File: config.mk
export PLATFORM = ihp-sg13g2
export DESIGN_NAME = test1_mon
export DESIGN_NICKNAME = d
export VERILOG_FILES = /design/src/rtl/test1_mon.sv
export SDC_FILE = /design/constraint.sdc
export NUM_CORES = 1
export LEC_CHECK = 0
export BUFFER_PORTS_ARGS = -buffer_cell sg13g2_buf_2
export CORE_UTILIZATION = 35
export CTS_CLUSTER_DIAMETER = 50
export CTS_CLUSTER_SIZE = 5
export DETAILED_ROUTE_END_ITERATION = 12
export GPL_TIMING_DRIVEN = 0
export PLACE_DENSITY = 0.59
export SLEW_MARGIN = 20
export SYNTH_ARGS = -nofsm -noshare
export SYNTH_HDL_FRONTEND = slang
export SYNTH_SLANG_ARGS = --single-unit
File: constraint.sdc
create_clock -name clk -period 3.6 [get_ports clk]
set_clock_uncertainty 0.1 [all_clocks]
set_input_delay 0.72 -clock clk [delete_from_list [all_inputs] [get_ports clk]]
set_output_delay 0.72 -clock clk [all_outputs]
set_load 0.005 [all_outputs]
File: src/rtl/test1_mon.sv
// Monitors the untimed test1 signal: synchronises and deglitches it, counts
// filtered rising edges and reports each high-pulse width through a valid/ready handshake.
module test1_mon #(
  parameter int CNT_W = 16,
  parameter int FILT  = 2
) (
  input  logic             clk,
  input  logic             rstb,
  input  logic             test1,
  input  logic             clr,
  input  logic             meas_ready,
  output logic             meas_valid,
  output logic [CNT_W-1:0] meas_width,
  output logic             meas_ovf,
  output logic             meas_drop,
  output logic [CNT_W-1:0] edge_cnt,
  output logic             level
);

  localparam logic [1:0]       ST_IDLE     = 2'd0;
  localparam logic [1:0]       ST_MEAS     = 2'd1;
  localparam logic [1:0]       ST_WAIT_LOW = 2'd2;
  localparam logic [3:0]       FILT_LAST   = 4'(FILT - 1);
  localparam logic [CNT_W-1:0] CNT_MAX     = {CNT_W{1'b1}};

  logic [1:0]       sync_reg;
  logic [3:0]       filt_cnt_reg, filt_cnt_next;
  logic             level_reg, level_next;
  logic [1:0]       state_reg, state_next;
  logic [CNT_W-1:0] width_cnt_reg, width_cnt_next;
  logic             ovf_reg, ovf_next;
  logic [CNT_W-1:0] edge_cnt_reg, edge_cnt_next;
  logic             valid_reg, valid_next;
  logic [CNT_W-1:0] width_out_reg, width_out_next;
  logic             ovf_out_reg, ovf_out_next;
  logic             drop_reg, drop_next;

  logic sync;
  logic toggle;
  logic rise;
  logic fall;
  logic load;

  always_comb begin
    sync           = sync_reg[1];
    toggle         = (sync != level_reg) && (filt_cnt_reg == FILT_LAST);
    rise           = toggle && !level_reg;
    fall           = toggle && level_reg;
    filt_cnt_next  = ((sync == level_reg) || toggle) ? 4'd0 : filt_cnt_reg + 4'd1;
    level_next     = level_reg ^ toggle;

    load           = 1'b0;
    state_next     = state_reg;
    width_cnt_next = width_cnt_reg;
    ovf_next       = ovf_reg;
    edge_cnt_next  = edge_cnt_reg;
    valid_next     = valid_reg;
    width_out_next = width_out_reg;
    ovf_out_next   = ovf_out_reg;
    drop_next      = drop_reg;

    if (clr) begin
      // Decide on the post-edge level so the FSM never waits for a fall that already happened.
      state_next     = level_next ? ST_WAIT_LOW : ST_IDLE;
      width_cnt_next = '0;
      ovf_next       = 1'b0;
      edge_cnt_next  = '0;
      valid_next     = 1'b0;
      width_out_next = '0;
      ovf_out_next   = 1'b0;
      drop_next      = 1'b0;
    end else begin
      if (rise)
        edge_cnt_next = edge_cnt_reg + CNT_W'(1);

      case (state_reg)
        ST_IDLE: begin
          if (rise) begin
            state_next     = ST_MEAS;
            width_cnt_next = CNT_W'(1);
            ovf_next       = 1'b0;
          end
        end
        ST_MEAS: begin
          if (fall) begin
            state_next = ST_IDLE;
            load       = 1'b1;
          end else if (level_reg) begin
            if (width_cnt_reg == CNT_MAX)
              ovf_next = 1'b1;
            else
              width_cnt_next = width_cnt_reg + CNT_W'(1);
          end
        end
        ST_WAIT_LOW: begin
          if (fall)
            state_next = ST_IDLE;
        end
        default: state_next = ST_IDLE;
      endcase

      // A freshly completed pulse always replaces the held result.
      if (load) begin
        valid_next     = 1'b1;
        width_out_next = width_cnt_reg;
        ovf_out_next   = ovf_reg;
        if (valid_reg && !meas_ready)
          drop_next = 1'b1;
      end else if (valid_reg && meas_ready) begin
        valid_next = 1'b0;
      end
    end
  end

  always_ff @(posedge clk or negedge rstb) begin
    if (!rstb) begin
      sync_reg      <= 2'b00;
      filt_cnt_reg  <= 4'd0;
      level_reg     <= 1'b0;
      state_reg     <= ST_IDLE;
      width_cnt_reg <= '0;
      ovf_reg       <= 1'b0;
      edge_cnt_reg  <= '0;
      valid_reg     <= 1'b0;
      width_out_reg <= '0;
      ovf_out_reg   <= 1'b0;
      drop_reg      <= 1'b0;
    end else begin
      sync_reg      <= {sync_reg[0], test1};
      filt_cnt_reg  <= filt_cnt_next;
      level_reg     <= level_next;
      state_reg     <= state_next;
      width_cnt_reg <= width_cnt_next;
      ovf_reg       <= ovf_next;
      edge_cnt_reg  <= edge_cnt_next;
      valid_reg     <= valid_next;
      width_out_reg <= width_out_next;
      ovf_out_reg   <= ovf_out_next;
      drop_reg      <= drop_next;
    end
  end

  assign meas_valid = valid_reg;
  assign meas_width = width_out_reg;
  assign meas_ovf   = ovf_out_reg;
  assign meas_drop  = drop_reg;
  assign edge_cnt   = edge_cnt_reg;
  assign level      = level_reg;

endmodule

======== Word level (Yosys, flattened, before mapping) ========
Index checks and enable logic that the tools add are counted.
storage, ports and cells
  bits in registers ....................... 61
  latch bits .............................. 0
  bits in writable memories ............... 0
  memory bits (read-only) ................. 0
  bits of input ports ..................... 5
  output and inout port bits .............. 36
  logic and storage cells ................. 79
  memories ................................ 0
cells by class
  add/sub/neg operators ................... 3
  $mul .................................... 0
  divide/modulo/power cells ............... 0
  magnitude comparators ................... 0
  equality and inequality tests ........... 12
  shift-type cells ........................ 0
  mux-type cells .......................... 33
  bitwise logic cells ..................... 1
  reduce and logical (&&, ||, !) cells .... 19
operator list
  kind                   count
  $mux 16                9
  $add 16x1->16 const B  2
  $pmux 16 s2            1
  $eq 16x16->1 const B   1
  $mux 1                 16
  $ne 3x3->1 const B     5
  $reduce_and 5->1       2
  $mux 2                 4
  $reduce_bool 2->1      3
  $reduce_bool 3->1      2
  $logic_and 1x1->1      5
  $add 4x1->4 const B    1
  $eq 4x1->1 const B     1
  $mux 4                 1
  $pmux 2 s2             1
  $reduce_and 2->1       2
  $ne 3x1->1 const B     1
  $eq 2x1->1 const B     1
  $eq 2x2->1 const B     1
  $logic_not 1->1        2
  $logic_not 2->1        1
  $pmux 1 s2             1
  $reduce_or 2->1        1
  $eq 1x1->1             1
  other kinds (3)        3

======== Depth between registers and ports, before layout ========
Gate-level depths: netlist of run 1.
  word-level depth ........................ 8
  gate-level depth with buffers ........... 8
  mapped depth without buffers ............ 5

======== Worst setup path before layout of run 1 ========
Ideal clock, no wire load.
  path type ............................... input to register
  start point ............................. input clr
  end point ............................... register width_cnt_reg[11]
  library setup time ...................... 124 ps
  data arrival time ....................... 1463 ps
  required time ........................... 3376 ps
  slack ................................... 1913 ps
  cell stages on the path ................. 6
  path buffers ............................ 2
  path through ............................ buf_1 -> nor2_1 -> and3_1 -> buf_1 -> a21oi_1 -> a21oi_1
between the ends
  cells in the longest elaborated chain, start to end .. 2
  elaborated cells between the ends (all ways) .. 7
  classes of those cells .................. 4 x eq/ne; 1 x mux; 2 x reduce/logical
RTL lines
  item                                                              line  source
  from (decl)                                                       10    input logic clr,
  $ne 3x3->1 (no line) / $reduce_bool 3->1 (equally long branches)  n/a
  $reduce_and 5->1 (no line)                                        n/a
  to (signal assigned)                                              133   width_cnt_reg <= width_cnt_next;
  to (decl)                                                         30    logic [CNT_W-1:0] width_cnt_reg, width_cnt_next;
Parallel ways exist; a longest one is shown, timed or not.
A chain may end at the register's enable or synchronous reset.

======== Worst setup path after layout of run 1 ========
  start point ............................. register level_reg, in the netlist level
  end point ............................... register edge_cnt_reg[9], in the netlist edge_cnt[9]
between the ends
  cells in the longest elaborated chain, start to end .. 4
  elaborated cells between the ends (all ways) .. 5
  classes of those cells .................. 1 x eq/ne; 4 x reduce/logical
RTL lines
  item                           line  source
  from (decl)                    28    logic level_reg, level_next;
  from (signal assigned)         131   level_reg <= level_next;
  $ne 1x1->1                     46    toggle = (sync != level_reg) && (filt_cnt_reg == FILT_LAST);
  $logic_and 1x1->1              46
  $logic_and 1x1->1 *            47    rise = toggle && !level_reg;
  $reduce_bool 2->1 (no line) *  n/a
  to (signal assigned)           135   edge_cnt_reg <= edge_cnt_next;
  to (decl)                      32    logic [CNT_W-1:0] edge_cnt_reg, edge_cnt_next;
Every way passes the cells marked *; elsewhere a longest branch is shown, timed or not.

==> metrics.txt, run 1 <==
# TYPE chip_impl_metric gauge
chip_impl_metric{name="drt-initial-drc-count",unit=""} 125
chip_impl_metric{name="final.setup.worst_slack",unit="ps"} 1875
chip_impl_metric{name="antenna_violations_before_repair",unit=""} 0
chip_impl_metric{name="pin_count",unit=""} 41
chip_impl_metric{name="via_density_per_instance",unit=""} 6.112
chip_impl_metric{name="crit_cells",unit=""} 9
chip_impl_metric{name="finalWeightedCongestion",unit=""} 0.4697
chip_impl_metric{name="cellInternalPower",unit="mW"} 1.370
chip_impl_info{name="outcome",value="finished, violations left"} 1
chip_impl_metric{name="post-cts-setup-buffers",unit=""} 0
chip_impl_metric{name="vias",unit=""} 2518
chip_impl_metric{name="count_of_mapped_cells_out_of_synthesis",unit=""} 331
chip_impl_metric{name="cts_buffers",unit=""} 17
chip_impl_metric{name="synth_sequential_area_ratio",unit=""} 0.5467
chip_impl_metric{name="floorplan.initialDensity",unit=""} 0.3635
chip_impl_info{name="violations",value="max-fanout violations"} 1
chip_impl_metric{name="place.detailed.hpwl",unit="um"} 7886
chip_impl_metric{name="final_cell_count_no_fill",unit=""} 412
chip_impl_metric{name="register_to_register_path_setup_slack",unit="ps"} 1880
chip_impl_metric{name="total_of_buffers_placed_on_input_and_output_ports",unit=""} 40
chip_impl_info{name="critPathCaptureType",value="flop"} 1
chip_impl_info{name="critPathKind",value="reg2reg"} 1
chip_impl_metric{name="fraction_of_power_consumed_by_the_clock_network",unit=""} 0.310
chip_impl_metric{name="vdd_drop_max",unit="uV"} 5924
chip_impl_metric{name="remaining_drc_errors",unit=""} 0
chip_impl_metric{name="detailedPlace.worstSlack",unit="ps"} 1548
chip_impl_metric{name="clk_pin_slew",unit="ps"} 30
chip_impl_metric{name="drive_above_1_share",unit=""} 0.1578
chip_impl_metric{name="drv_fanout",unit=""} 1
chip_impl_metric{name="row_count",unit=""} 32
chip_impl_metric{name="grt_util_all_layers",unit=""} 0.05743
chip_impl_metric{name="post-place-cells",unit=""} 392
chip_impl_info{name="layout.cells.most_common",value="sg13g2_dfrbpq_1"} 1
chip_impl_metric{name="post-route-period-util",unit=""} 0.4792
chip_impl_metric{name="finalHoldViolCount",unit=""} 0
chip_impl_metric{name="slowest_delay",unit="ps"} 260
chip_impl_metric{name="maxCapViolations",unit=""} 0
chip_impl_metric{name="first_pass_iters",unit=""} 6
chip_impl_metric{name="reg2reg_depth",unit=""} 9
chip_impl_metric{name="core_area",unit="um2"} 15040
chip_impl_metric{name="tightestPinTransition",unit="ps"} 390.4
chip_impl_metric{name="metal4_wirelength",unit="um"} 287
chip_impl_metric{name="worst-endpoint-arrival",unit="ps"} 1830
chip_impl_metric{name="power_per_cell_area",unit="nW/um2"} 262.6
chip_impl_metric{name="path_max_fanout",unit=""} 8
chip_impl_metric{name="p_sw_frac",unit=""} 0.1834
chip_impl_metric{name="net-switching-power",unit="mW"} 0.3078
chip_impl_metric{name="clock_latency",unit="ps"} 330
chip_impl_metric{name="synth_warnings",unit=""} 1
chip_impl_metric{name="achievable_frequency",unit="MHz"} 579.7
chip_impl_info{name="cts_tree",value="built"} 1
chip_impl_metric{name="ys_types",unit=""} 30
chip_impl_metric{name="largest_net_degree_at_the_start_of_global_routing",unit=""} 17
chip_impl_metric{name="seqCellArea",unit="um2"} 2988
chip_impl_metric{name="global_route.overflow_total",unit=""} 0
chip_impl_metric{name="ctsHoldBuffers",unit=""} 0
chip_impl_metric{name="leakagePower",unit="nW"} 564.5
chip_impl_info{name="hp-class",value="reg2reg"} 1
chip_impl_metric{name="antenna_cells_inserted",unit=""} 0
chip_impl_metric{name="layout.filler_cells",unit=""} 944
chip_impl_metric{name="multiInputGateArea",unit="um2"} 2273
chip_impl_metric{name="clock_sinks",unit=""} 61
chip_impl_info{name="cp_launch_type",value="flop"} 1
chip_impl_metric{name="metal3_length",unit="um"} 4543
chip_impl_metric{name="slew-limit-headroom",unit=""} 0.8443
chip_impl_info{name="worst_setup_startpoint",value="level$_DFF_PN0_"} 1
chip_impl_metric{name="dieHeight",unit="um"} 160.0
chip_impl_info{name="layout_common_cells",value="61 x sg13g2_dfrbpq_1, 47 x sg13g2_nand2_1, 43 x sg13g2_buf_2"} 1
chip_impl_info{name="worst_path_most_repeated_cell",value="sg13g2_buf_1"} 1
chip_impl_metric{name="chipWidth",unit="um"} 160.0
chip_impl_metric{name="combPwrFrac",unit=""} 0.097
chip_impl_metric{name="synth-seq-cells",unit=""} 61
chip_impl_metric{name="setup_viol_count_final",unit=""} 0
chip_impl_metric{name="detail_route.wl_per_cell",unit="um"} 25.45
chip_impl_metric{name="timing.hold.worst_path_depth",unit=""} 0
chip_impl_metric{name="first_global_vias",unit=""} 2526
chip_impl_metric{name="req_time_crit_path",unit="ps"} 3700
chip_impl_metric{name="areaGrowthSynthToFinish",unit="%"} 16.89
chip_impl_metric{name="synth_fp_nets",unit=""} 336
chip_impl_metric{name="final_nets",unit=""} 416
chip_impl_info{name="worst_r2r_startpoint",value="level$_DFF_PN0_"} 1
chip_impl_metric{name="maxSlewViolCount",unit=""} 0
chip_impl_metric{name="post_synth_instance_area",unit="um2"} 5467
chip_impl_metric{name="detail_route.wirelength.metal2",unit="um"} 5655
chip_impl_info{name="critical-path-slowest-cell",value="sg13g2_nor3_2"} 1
chip_impl_metric{name="fin_tns_setup",unit="ps"} 0
chip_impl_metric{name="cts_resized",unit=""} 0
chip_impl_info{name="rsz0062_at_grt",value="no"} 1
chip_impl_info{name="worst_r2r_endpoint",value="edge_cnt[9]$_DFFE_PN0P_"} 1
chip_impl_info{name="worst_path_dominant_cell_family",value="simple AND/OR/NAND/NOR gates"} 1
chip_impl_metric{name="max-clock-path-buffers",unit=""} 2
chip_impl_metric{name="cp_num_buf_inv",unit=""} 4
chip_impl_metric{name="global_route_wire_length_before_repair",unit="um"} 16450
chip_impl_metric{name="finalWorstPathRequiredPeriod",unit="ps"} 1725
chip_impl_metric{name="routed_wirelength",unit="um"} 10490
chip_impl_metric{name="floorplan.die_area",unit="um2"} 25590
chip_impl_metric{name="tap_cells",unit=""} 0
chip_impl_info{name="cts_root_buffer",value="sg13g2_buf_4"} 1
chip_impl_info{name="crit_path_cell_trace",value="buf_4 -> buf_1 -> nand2b_1 -> nor3_2 -> buf_2 -> buf_1 -> nand3_1 -> xor2_1 -> nor2_1"} 1
chip_impl_info{name="synthFlopType",value="sg13g2_dfrbpq_1"} 1
chip_impl_info{name="critPathCapture",value="edge_cnt[9]$_DFFE_PN0P_"} 1
chip_impl_metric{name="syn_area_per_cell",unit="um2"} 16.52
chip_impl_metric{name="seqPwrFrac",unit=""} 0.592
chip_impl_metric{name="ant_nets",unit=""} 0
chip_impl_metric{name="cts-htree-levels",unit=""} 4
## power groups by stage
stage               logic, mW  registers, mW  clock network, mW
finish                  0.163          0.994              0.521
global route            0.182          0.997              0.563
CTS                     0.165          0.994              0.532
detailed placement      0.163           1.00                  0
global placement        0.152           1.00                  0
floorplan               0.111          0.995                  0
## routing by layer
layer,global-route usage,vias up,part of all wire
Metal1,-,1336,-
Metal5,0,-,0
Metal2,0.1452,1124,0.54
Metal4,0,0,0.027
Metal3,0.09085,58,0.43
## worst register-to-register path: cells and delay by family, from the launching register on
kind	cells	stage delay [ps]
buf+inv	4	580
flops	1	190
simple gates	4	600
xor+xnor	1	120
## per-stage QoR
stage / util / hold slack, ps / power (mW) / area, um2
3_5_place_dp: 0.3978 / 84.22 / 1.167 / 5982
3_3_place_gp: 0.3877 / 84.55 / 1.153 / 5830
5_1_grt: 0.4250 / 102.3 / 1.742 / 6390
6_report: 0.4250 / 92.53 / 1.678 / 6390
4_1_cts: 0.4250 / 92.88 / 1.690 / 6390
2_1_floorplan: - / 83.58 / 1.106 / 5467
## worst min-delay path by stage
stage               slack, ps                    end             startpoint
CTS                        90  sync_reg[1]$_DFF_PN0_  sync_reg[0]$_DFF_PN0_
detailed placement         80  sync_reg[1]$_DFF_PN0_  sync_reg[0]$_DFF_PN0_
global route              100  sync_reg[1]$_DFF_PN0_  sync_reg[0]$_DFF_PN0_
finish                     90  sync_reg[1]$_DFF_PN0_  sync_reg[0]$_DFF_PN0_
floorplan                  80  sync_reg[1]$_DFF_PN0_  sync_reg[0]$_DFF_PN0_
global placement           80  sync_reg[1]$_DFF_PN0_  sync_reg[0]$_DFF_PN0_
## cells in the mapped netlist, types with 3 or more instances
master	count	area share
sg13g2_nand4_1	13	0.026
sg13g2_a21o_1	4	0.0093
sg13g2_o21ai_1	18	0.030
sg13g2_inv_1	14	0.014
sg13g2_nand3_1	16	0.027
sg13g2_xor2_1	16	0.042
sg13g2_nand2_1	47	0.062
sg13g2_nor3_1	5	0.0083
sg13g2_buf_2	3	0.0050
sg13g2_a22oi_1	8	0.016
sg13g2_xnor2_1	4	0.011
sg13g2_or3_1	4	0.0093
sg13g2_and2_1	13	0.022
sg13g2_dfrbpq_1	61	0.55
sg13g2_or2_1	6	0.010
sg13g2_nand2b_1	7	0.012
sg13g2_nor2b_1	3	0.0050
sg13g2_a21oi_1	28	0.046
sg13g2_nor2_1	36	0.048
sg13g2_buf_1	10	0.013
## area by class of cell
type,count,share of cell area
Clock inverter,3,0.002555
Timing Repair Buffer,61,0.08064
Inverter,14,0.01193
Multi-Input combinational cell,241,0.3558
Clock buffer,17,0.06133
Buffer,15,0.02016
Sequential cell,61,0.4676
## kinds of logic after synthesis
kind of cell / synth area share
flops: 0.5467
simple gates: 0.2552
xor+xnor: 0.05311
buf+inv: 0.03751
mux: 0.003319
compound gates: 0.1042
Note: power is estimated with default switching activity, not from simulation.
==> inputs of run 2 (changes only) <==
--- a/config.mk
+++ b/config.mk
@@ -5,13 +5,14 @@
 export SDC_FILE = /design/constraint.sdc
 export NUM_CORES = 1
 export LEC_CHECK = 0
+export ABC_AREA = 1
 export BUFFER_PORTS_ARGS = -buffer_cell sg13g2_buf_2
 export CORE_UTILIZATION = 35
 export CTS_CLUSTER_DIAMETER = 50
 export CTS_CLUSTER_SIZE = 5
 export DETAILED_ROUTE_END_ITERATION = 12
 export GPL_TIMING_DRIVEN = 0
-export PLACE_DENSITY = 0.59
+export PLACE_DENSITY = 0.61
 export SLEW_MARGIN = 20
 export SYNTH_ARGS = -nofsm -noshare
 export SYNTH_HDL_FRONTEND = slang
==> constraint.sdc (replaced) <==
create_clock -name clk -period 1.5 [get_ports clk]
set_clock_uncertainty 0.1 [all_clocks]
set_input_delay 0.3 -clock clk [delete_from_list [all_inputs] [get_ports clk]]
set_output_delay 0.3 -clock clk [all_outputs]
set_load 0.005 [all_outputs]
==> metrics.txt, run 2 <==
# TYPE chip_impl_metric gauge
chip_impl_info{name="outcome",value="finished, violations left"} 1
chip_impl_info{name="violations",value="max-fanout violations, negative setup slack"} 1
chip_impl_metric{name="detail_route.wirelength.metal2",unit="um"} 5989
chip_impl_metric{name="antenna_violations_before_repair",unit=""} 0
chip_impl_metric{name="row_count",unit=""} 31
chip_impl_metric{name="first_global_vias",unit=""} 2691
chip_impl_metric{name="maxSlewViolCount",unit=""} 0
chip_impl_metric{name="place.detailed.hpwl",unit="um"} 7364
chip_impl_metric{name="post-route-period-util",unit=""} 1.097
chip_impl_metric{name="path_max_fanout",unit=""} 2
chip_impl_metric{name="finalWeightedCongestion",unit=""} 0.4587
chip_impl_metric{name="floorplan.initialDensity",unit=""} 0.3661
chip_impl_metric{name="synth_warnings",unit=""} 1
chip_impl_info{name="synthFlopType",value="sg13g2_dfrbpq_1"} 1
chip_impl_metric{name="core_area",unit="um2"} 14290
chip_impl_metric{name="detail_route.wl_per_cell",unit="um"} 21.98
chip_impl_metric{name="slew-limit-headroom",unit=""} 0.8963
chip_impl_metric{name="first_pass_iters",unit=""} 4
chip_impl_info{name="layout.cells.most_common",value="sg13g2_buf_1"} 1
chip_impl_info{name="critPathKind",value="reg2reg"} 1
chip_impl_metric{name="synth-seq-cells",unit=""} 61
chip_impl_metric{name="clock_sinks",unit=""} 61
chip_impl_metric{name="drv_fanout",unit=""} 1
chip_impl_metric{name="worst-endpoint-arrival",unit="ps"} 1760
chip_impl_metric{name="finalHoldViolCount",unit=""} 0
chip_impl_metric{name="antenna_cells_inserted",unit=""} 0
chip_impl_info{name="layout_common_cells",value="84 x sg13g2_buf_1, 54 x sg13g2_buf_2, 51 x sg13g2_dfrbpq_1"} 1
chip_impl_metric{name="global_route.overflow_total",unit=""} 0
chip_impl_metric{name="detailedPlace.worstSlack",unit="ps"} -708.1
chip_impl_metric{name="achievable_frequency",unit="MHz"} 607.8
chip_impl_metric{name="metal4_wirelength",unit="um"} 343
chip_impl_info{name="rsz0062_at_grt",value="yes"} 1
chip_impl_metric{name="post_synth_instance_area",unit="um2"} 5231
chip_impl_metric{name="via_density_per_instance",unit=""} 5.630
chip_impl_metric{name="final.setup.worst_slack",unit="ps"} -145.3
chip_impl_metric{name="post-place-cells",unit=""} 386
chip_impl_metric{name="dieHeight",unit="um"} 157.3
chip_impl_metric{name="maxCapViolations",unit=""} 0
chip_impl_metric{name="total_of_buffers_placed_on_input_and_output_ports",unit=""} 39
chip_impl_info{name="ys_top_cells_by_count",value="61 x sg13g2_dfrbpq_1, 49 x sg13g2_nand2_1, 41 x sg13g2_inv_1"} 1
chip_impl_info{name="hp-class",value="reg2reg"} 1
chip_impl_metric{name="max-clock-path-buffers",unit=""} 2
chip_impl_metric{name="tightestPinTransition",unit="ps"} 260.1
chip_impl_metric{name="routed_wirelength",unit="um"} 10680
chip_impl_info{name="cts_tree",value="built"} 1
chip_impl_metric{name="drt-initial-drc-count",unit=""} 196
chip_impl_metric{name="remaining_drc_errors",unit=""} 0
chip_impl_metric{name="chipWidth",unit="um"} 157.3
chip_impl_metric{name="clk_pin_slew",unit="ps"} 30
chip_impl_metric{name="areaGrowthSynthToFinish",unit="%"} 34.37
chip_impl_info{name="cp_launch_type",value="flop"} 1
chip_impl_metric{name="final_nets",unit=""} 478
chip_impl_metric{name="global_route_wire_length_before_repair",unit="um"} 16730
chip_impl_metric{name="tap_cells",unit=""} 0
chip_impl_metric{name="cts-htree-levels",unit=""} 4
chip_impl_metric{name="seqCellArea",unit="um2"} 3006
chip_impl_info{name="post-synth-top-count-cell",value="sg13g2_dfrbpq_1"} 1
chip_impl_metric{name="synth_sequential_area_ratio",unit=""} 0.5713
chip_impl_metric{name="req_time_crit_path",unit="ps"} 1610
chip_impl_metric{name="netlist.area_leader.share",unit=""} 0.5713
chip_impl_metric{name="drive_above_1_share",unit=""} 0.2798
chip_impl_metric{name="metal3_length",unit="um"} 4349
chip_impl_metric{name="vdd_drop_max",unit="uV"} 12280
chip_impl_info{name="cell_type_with_the_largest_total_area_after_synthesis",value="sg13g2_dfrbpq_1"} 1
chip_impl_metric{name="count_of_mapped_cells_out_of_synthesis",unit=""} 327
chip_impl_info{name="critPathCaptureType",value="flop"} 1
chip_impl_metric{name="finalWorstPathRequiredPeriod",unit="ps"} 1645
chip_impl_metric{name="multiInputGateArea",unit="um2"} 2050
chip_impl_metric{name="cts_buffers",unit=""} 17
chip_impl_metric{name="floorplan.die_area",unit="um2"} 24730
chip_impl_metric{name="syn_area_per_cell",unit="um2"} 16.00
chip_impl_metric{name="setup_viol_count_final",unit=""} 22
chip_impl_info{name="cts_root_buffer",value="sg13g2_buf_4"} 1
chip_impl_info{name="synth.area.top_cells",value="sg13g2_dfrbpq_1 57%, sg13g2_nand2_1 6.8%, sg13g2_nand3_1 4.9%"} 1
chip_impl_metric{name="power_per_cell_area",unit="nW/um2"} 644.3
chip_impl_metric{name="final_cell_count_no_fill",unit=""} 486
chip_impl_metric{name="leakagePower",unit="nW"} 492.5
chip_impl_metric{name="largest_net_degree_at_the_start_of_global_routing",unit=""} 17
chip_impl_metric{name="grt_util_all_layers",unit=""} 0.05953
chip_impl_metric{name="vias",unit=""} 2736
chip_impl_metric{name="layout.filler_cells",unit=""} 842
chip_impl_metric{name="ant_nets",unit=""} 0
chip_impl_metric{name="synth_fp_nets",unit=""} 332
chip_impl_metric{name="ys_types",unit=""} 23
chip_impl_metric{name="pin_count",unit=""} 41
chip_impl_metric{name="clock_latency",unit="ps"} 330
run 2: path summary, 6_finish.rpt:
| kind | startpoint | to | slack (ps) | cells after the start |
|---|---|---|---|---|
| min reg2reg | sync_reg[0]$_DFF_PN0_ | sync_reg[1]$_DFF_PN0_ | 90 | 0 |
| min in group asynchronous | rstb | width_cnt_reg[14]$_DFFE_PN0P_ | 350 | 3 |
| max in group asynchronous | rstb | meas_width[4]$_DFFE_PN0P_ | 400 | 5 |
| max | width_cnt_reg[0]$_DFFE_PN0P_ | width_cnt_reg[4]$_DFFE_PN0P_ | -150 | 12 |
| max reg2reg | width_cnt_reg[0]$_DFFE_PN0P_ | width_cnt_reg[4]$_DFFE_PN0P_ | -150 | 12 |
| min | sync_reg[0]$_DFF_PN0_ | sync_reg[1]$_DFF_PN0_ | 90 | 0 |
run 2: kinds of logic (layout without fill, tap and decap cells):
kind of cell,count (synthesis),after routing,synth area share
buffers and inverters,50,209,0.05897
XOR/XNOR,8,8,0.02220
AO/OA/AOI/OAI,37,37,0.06589
AND/OR/NAND/NOR,171,171,0.2817
flip-flops,61,61,0.5713
run 2: power breakdown:
part	switching, mW	internal [mW]
sequential	0.0443	2.33
combinational	0.425	0.345
clock	0.489	0.897
total	0.958	3.57
run 2: cell type report:
cell class                      instances  area share
Multi-Input combinational cell        216      0.2917
Sequential cell                        61      0.4277
Clock inverter                          3    0.002323
Buffer                                  9     0.01342
Inverter                               41     0.03433
Clock buffer                           29     0.06815
Timing Repair Buffer                  127      0.1624
run 2: stage by stage:
stage | TNS [ps] | util | total power [mW] | cell area [um2] | hold slack (ps)
3_3_place_gp | -11220 | 0.3937 | 2.874 | 5625 | 88.44
5_1_grt | -4850 | 0.4920 | 4.706 | 7029 | 98.87
4_1_cts | -3775 | 0.4745 | 4.458 | 6779 | 96.20
3_5_place_dp | -15840 | 0.4039 | 2.923 | 5770 | 88.53
6_report | -2304 | 0.4920 | 4.529 | 7029 | 94.41
2_1_floorplan | -2478 | - | 2.732 | 5271 | 83.58
run 2: what timing repair did:
action	in CTS	in global routing
endpoints found under the hold margin	1	0
gates resized for setup	27	39
setup buffers	55	26
endpoints found under the setup margin	34	43
hold buffers	1	0
pin swaps	17	26
run 2: per-layer routing:
metal | track usage | vias to the layer above | part of all wire
Metal5 | 0 | - | 0
Metal4 | 0.0005511 | 0 | 0.032
Metal3 | 0.08678 | 82 | 0.41
Metal2 | 0.1589 | 1216 | 0.56
Metal1 | - | 1438 | -
run 2: worst max-delay path, cell delays in order (launching register included):
cell             delay (ps)
sg13g2_dfrbpq_2         190
sg13g2_nand2_2           60
sg13g2_nor3_2           130
sg13g2_nand4_1          170
sg13g2_nor3_2           110
sg13g2_nand4_1          160
sg13g2_nor3_2           140
sg13g2_nand3_1          140
sg13g2_nand2_2           80
sg13g2_buf_8             90
sg13g2_buf_2             70
sg13g2_nand3_1           70
sg13g2_nand2_1           40
==> inputs of run 3 (changes only) <==
--- a/config.mk
+++ b/config.mk
@@ -12,6 +12,7 @@
 export CTS_CLUSTER_SIZE = 5
 export DETAILED_ROUTE_END_ITERATION = 12
 export GPL_TIMING_DRIVEN = 0
+export MAX_ROUTING_LAYER = Metal4
 export PLACE_DENSITY = 0.61
 export SLEW_MARGIN = 20
 export SYNTH_ARGS = -nofsm -noshare
==> metrics.txt, run 3 (synthesis gave the netlist of run 2 again) <==
# TYPE chip_impl_metric gauge
chip_impl_metric{name="final.setup.worst_slack",unit="ps"} -133.5
chip_impl_metric{name="chipWidth",unit="um"} 157.3
chip_impl_info{name="worst_path_most_repeated_cell",value="sg13g2_nor3_2"} 1
chip_impl_metric{name="global_route.overflow_total",unit=""} 0
chip_impl_metric{name="clock_sinks",unit=""} 61
chip_impl_metric{name="path_max_fanout",unit=""} 2
chip_impl_metric{name="detailedPlace.worstSlack",unit="ps"} -708.1
chip_impl_metric{name="antenna_violations_before_repair",unit=""} 0
chip_impl_info{name="hp-class",value="reg2reg"} 1
chip_impl_metric{name="core_area",unit="um2"} 14290
chip_impl_metric{name="vias",unit=""} 2728
chip_impl_info{name="cts_root_buffer",value="sg13g2_buf_4"} 1
chip_impl_metric{name="vdd_drop_max",unit="uV"} 12220
chip_impl_metric{name="cp_num_buf_inv",unit=""} 2
chip_impl_info{name="cp_launch_type",value="flop"} 1
chip_impl_metric{name="clock_latency",unit="ps"} 330
chip_impl_info{name="layout.cells.most_common",value="sg13g2_buf_1"} 1
chip_impl_info{name="critical-path-slowest-cell",value="sg13g2_dfrbpq_2"} 1
chip_impl_metric{name="max-clock-path-buffers",unit=""} 2
chip_impl_metric{name="power_per_cell_area",unit="nW/um2"} 646.0
chip_impl_info{name="violations",value="max-fanout violations, negative setup slack"} 1
chip_impl_metric{name="layout.filler_cells",unit=""} 841
chip_impl_metric{name="cts-htree-levels",unit=""} 4
chip_impl_metric{name="floorplan.die_area",unit="um2"} 24730
chip_impl_metric{name="drt-initial-drc-count",unit=""} 164
chip_impl_metric{name="drive_above_1_share",unit=""} 0.2798
chip_impl_info{name="rsz0062_at_grt",value="yes"} 1
chip_impl_metric{name="finalWeightedCongestion",unit=""} 0.5650
chip_impl_metric{name="final_cell_count_no_fill",unit=""} 486
chip_impl_metric{name="achievable_frequency",unit="MHz"} 612.2
chip_impl_metric{name="final_nets",unit=""} 478
chip_impl_metric{name="routed_wirelength",unit="um"} 10690
chip_impl_metric{name="slowest_delay",unit="ps"} 190
chip_impl_metric{name="leakagePower",unit="nW"} 492.4
chip_impl_metric{name="dieHeight",unit="um"} 157.3
chip_impl_metric{name="first_global_vias",unit=""} 2702
chip_impl_metric{name="maxCapViolations",unit=""} 0
chip_impl_info{name="critPathKind",value="reg2reg"} 1
chip_impl_info{name="crit_path_cell_trace",value="nand2_2 -> nor3_2 -> nand4_1 -> nor3_2 -> nand4_1 -> nor3_2 -> nand3_1 -> nand2_2 -> buf_8 -> buf_2 -> nand3_1 -> nand2_1"} 1
chip_impl_info{name="cts_tree",value="built"} 1
chip_impl_info{name="worst_r2r_startpoint",value="width_cnt_reg[0]$_DFFE_PN0P_"} 1
chip_impl_metric{name="largest_net_degree_at_the_start_of_global_routing",unit=""} 17
chip_impl_info{name="worst_path_dominant_cell_family",value="simple AND/OR/NAND/NOR gates"} 1
chip_impl_info{name="worst_setup_startpoint",value="width_cnt_reg[0]$_DFFE_PN0P_"} 1
chip_impl_metric{name="ant_nets",unit=""} 0
chip_impl_metric{name="detail_route.wl_per_cell",unit="um"} 21.99
chip_impl_metric{name="areaGrowthSynthToFinish",unit="%"} 34.55
chip_impl_metric{name="first_pass_iters",unit=""} 4
chip_impl_metric{name="remaining_drc_errors",unit=""} 0
chip_impl_metric{name="req_time_crit_path",unit="ps"} 1610
chip_impl_metric{name="slew-limit-headroom",unit=""} 0.8959
chip_impl_metric{name="cts_buffers",unit=""} 17
chip_impl_metric{name="tap_cells",unit=""} 0
chip_impl_metric{name="place.detailed.hpwl",unit="um"} 7364
chip_impl_metric{name="via_density_per_instance",unit=""} 5.613
chip_impl_metric{name="finalWorstPathRequiredPeriod",unit="ps"} 1633
chip_impl_metric{name="row_count",unit=""} 31
chip_impl_metric{name="pin_count",unit=""} 41
chip_impl_metric{name="grt_util_all_layers",unit=""} 0.08270
chip_impl_metric{name="worst-endpoint-arrival",unit="ps"} 1740
chip_impl_info{name="hold_path_startpoint",value="sync_reg[0]$_DFF_PN0_"} 1
chip_impl_metric{name="floorplan.initialDensity",unit=""} 0.3661
chip_impl_metric{name="setup_viol_count_final",unit=""} 22
chip_impl_metric{name="antenna_cells_inserted",unit=""} 0
chip_impl_info{name="outcome",value="finished, violations left"} 1
chip_impl_metric{name="total_of_buffers_placed_on_input_and_output_ports",unit=""} 39
chip_impl_metric{name="total_power",unit="mW"} 4.547
chip_impl_metric{name="global_route_wire_length_before_repair",unit="um"} 16730
chip_impl_metric{name="finalHoldViolCount",unit=""} 0
chip_impl_metric{name="tightestPinTransition",unit="ps"} 261.1
chip_impl_metric{name="maxSlewViolCount",unit=""} 0
chip_impl_info{name="layout_common_cells",value="84 x sg13g2_buf_1, 54 x sg13g2_buf_2, 51 x sg13g2_dfrbpq_1"} 1
chip_impl_metric{name="layout.core_utilization",unit=""} 0.4926
chip_impl_metric{name="drv_fanout",unit=""} 1
chip_impl_info{name="critPathCaptureType",value="flop"} 1
chip_impl_metric{name="post-route-period-util",unit=""} 1.089
chip_impl_metric{name="clk_pin_slew",unit="ps"} 30
chip_impl_metric{name="post-place-cells",unit=""} 386
-- run 3: timing repair --
action | CTS | global route
setup endpoints to repair | 34 | 44
endpoints found under the hold margin | 1 | 0
setup buffers | 55 | 26
resized for setup | 27 | 40
pin swaps | 17 | 26
hold buffers | 1 | 0
-- run 3: worst paths after layout --
path / end / slack, ps / depth (start not counted)
worst max-delay path: width_cnt_reg[4]$_DFFE_PN0P_ / -130 / 12
worst min-delay path: sync_reg[1]$_DFF_PN0_ / 100 / 0
worst max register to register: width_cnt_reg[4]$_DFFE_PN0P_ / -130 / 12
worst min register to register: sync_reg[1]$_DFF_PN0_ / 100 / 0
max in group asynchronous: meas_width[4]$_DFFE_PN0P_ / 400 / 5
min in group asynchronous: width_cnt_reg[14]$_DFFE_PN0P_ / 350 / 3
-- run 3: per-stage QoR --
| stage | hold WS [ps] | area, um2 | setup TNS (ps) |
|---|---|---|---|
| after detailed placement | 88.53 | 5770 | -15840 |
| after CTS | 96.20 | 6779 | -3775 |
| after global placement | 88.44 | 5625 | -11220 |
| final | 95.82 | 7038 | -2117 |
| after global routing | 102.1 | 7038 | -5104 |
| after floorplan | 83.58 | 5271 | -2478 |
-- run 3: layout make-up --
class                      count  area [um2]  area share
sequential                    61        3006      0.4272
multi-input combinational    216        2050      0.2913
timing repair buffer         127        1150      0.1634
clock buffer                  29       479.0     0.06806
inverter                      41       241.3     0.03429
buffer                         9       94.35     0.01341
clock inverter                 3       16.33    0.002320
-- run 3: routing by layer --
layer,part of all wire,up-vias,track usage,wire [um]
Metal1,-,1432,-,-
Metal2,0.55,1221,0.1607,5920
Metal3,0.41,75,0.08592,4423
Metal4,0.032,0,0.0005511,344
Metal5,0,-,-,0
-- run 3: power breakdown --
| part | internal [mW] | switching, mW |
|---|---|---|
| Clock | 0.897 | 0.487 |
| Sequential | 2.33 | 0.0443 |
| Combinational | 0.360 | 0.430 |
| Total | 3.58 | 0.962 |
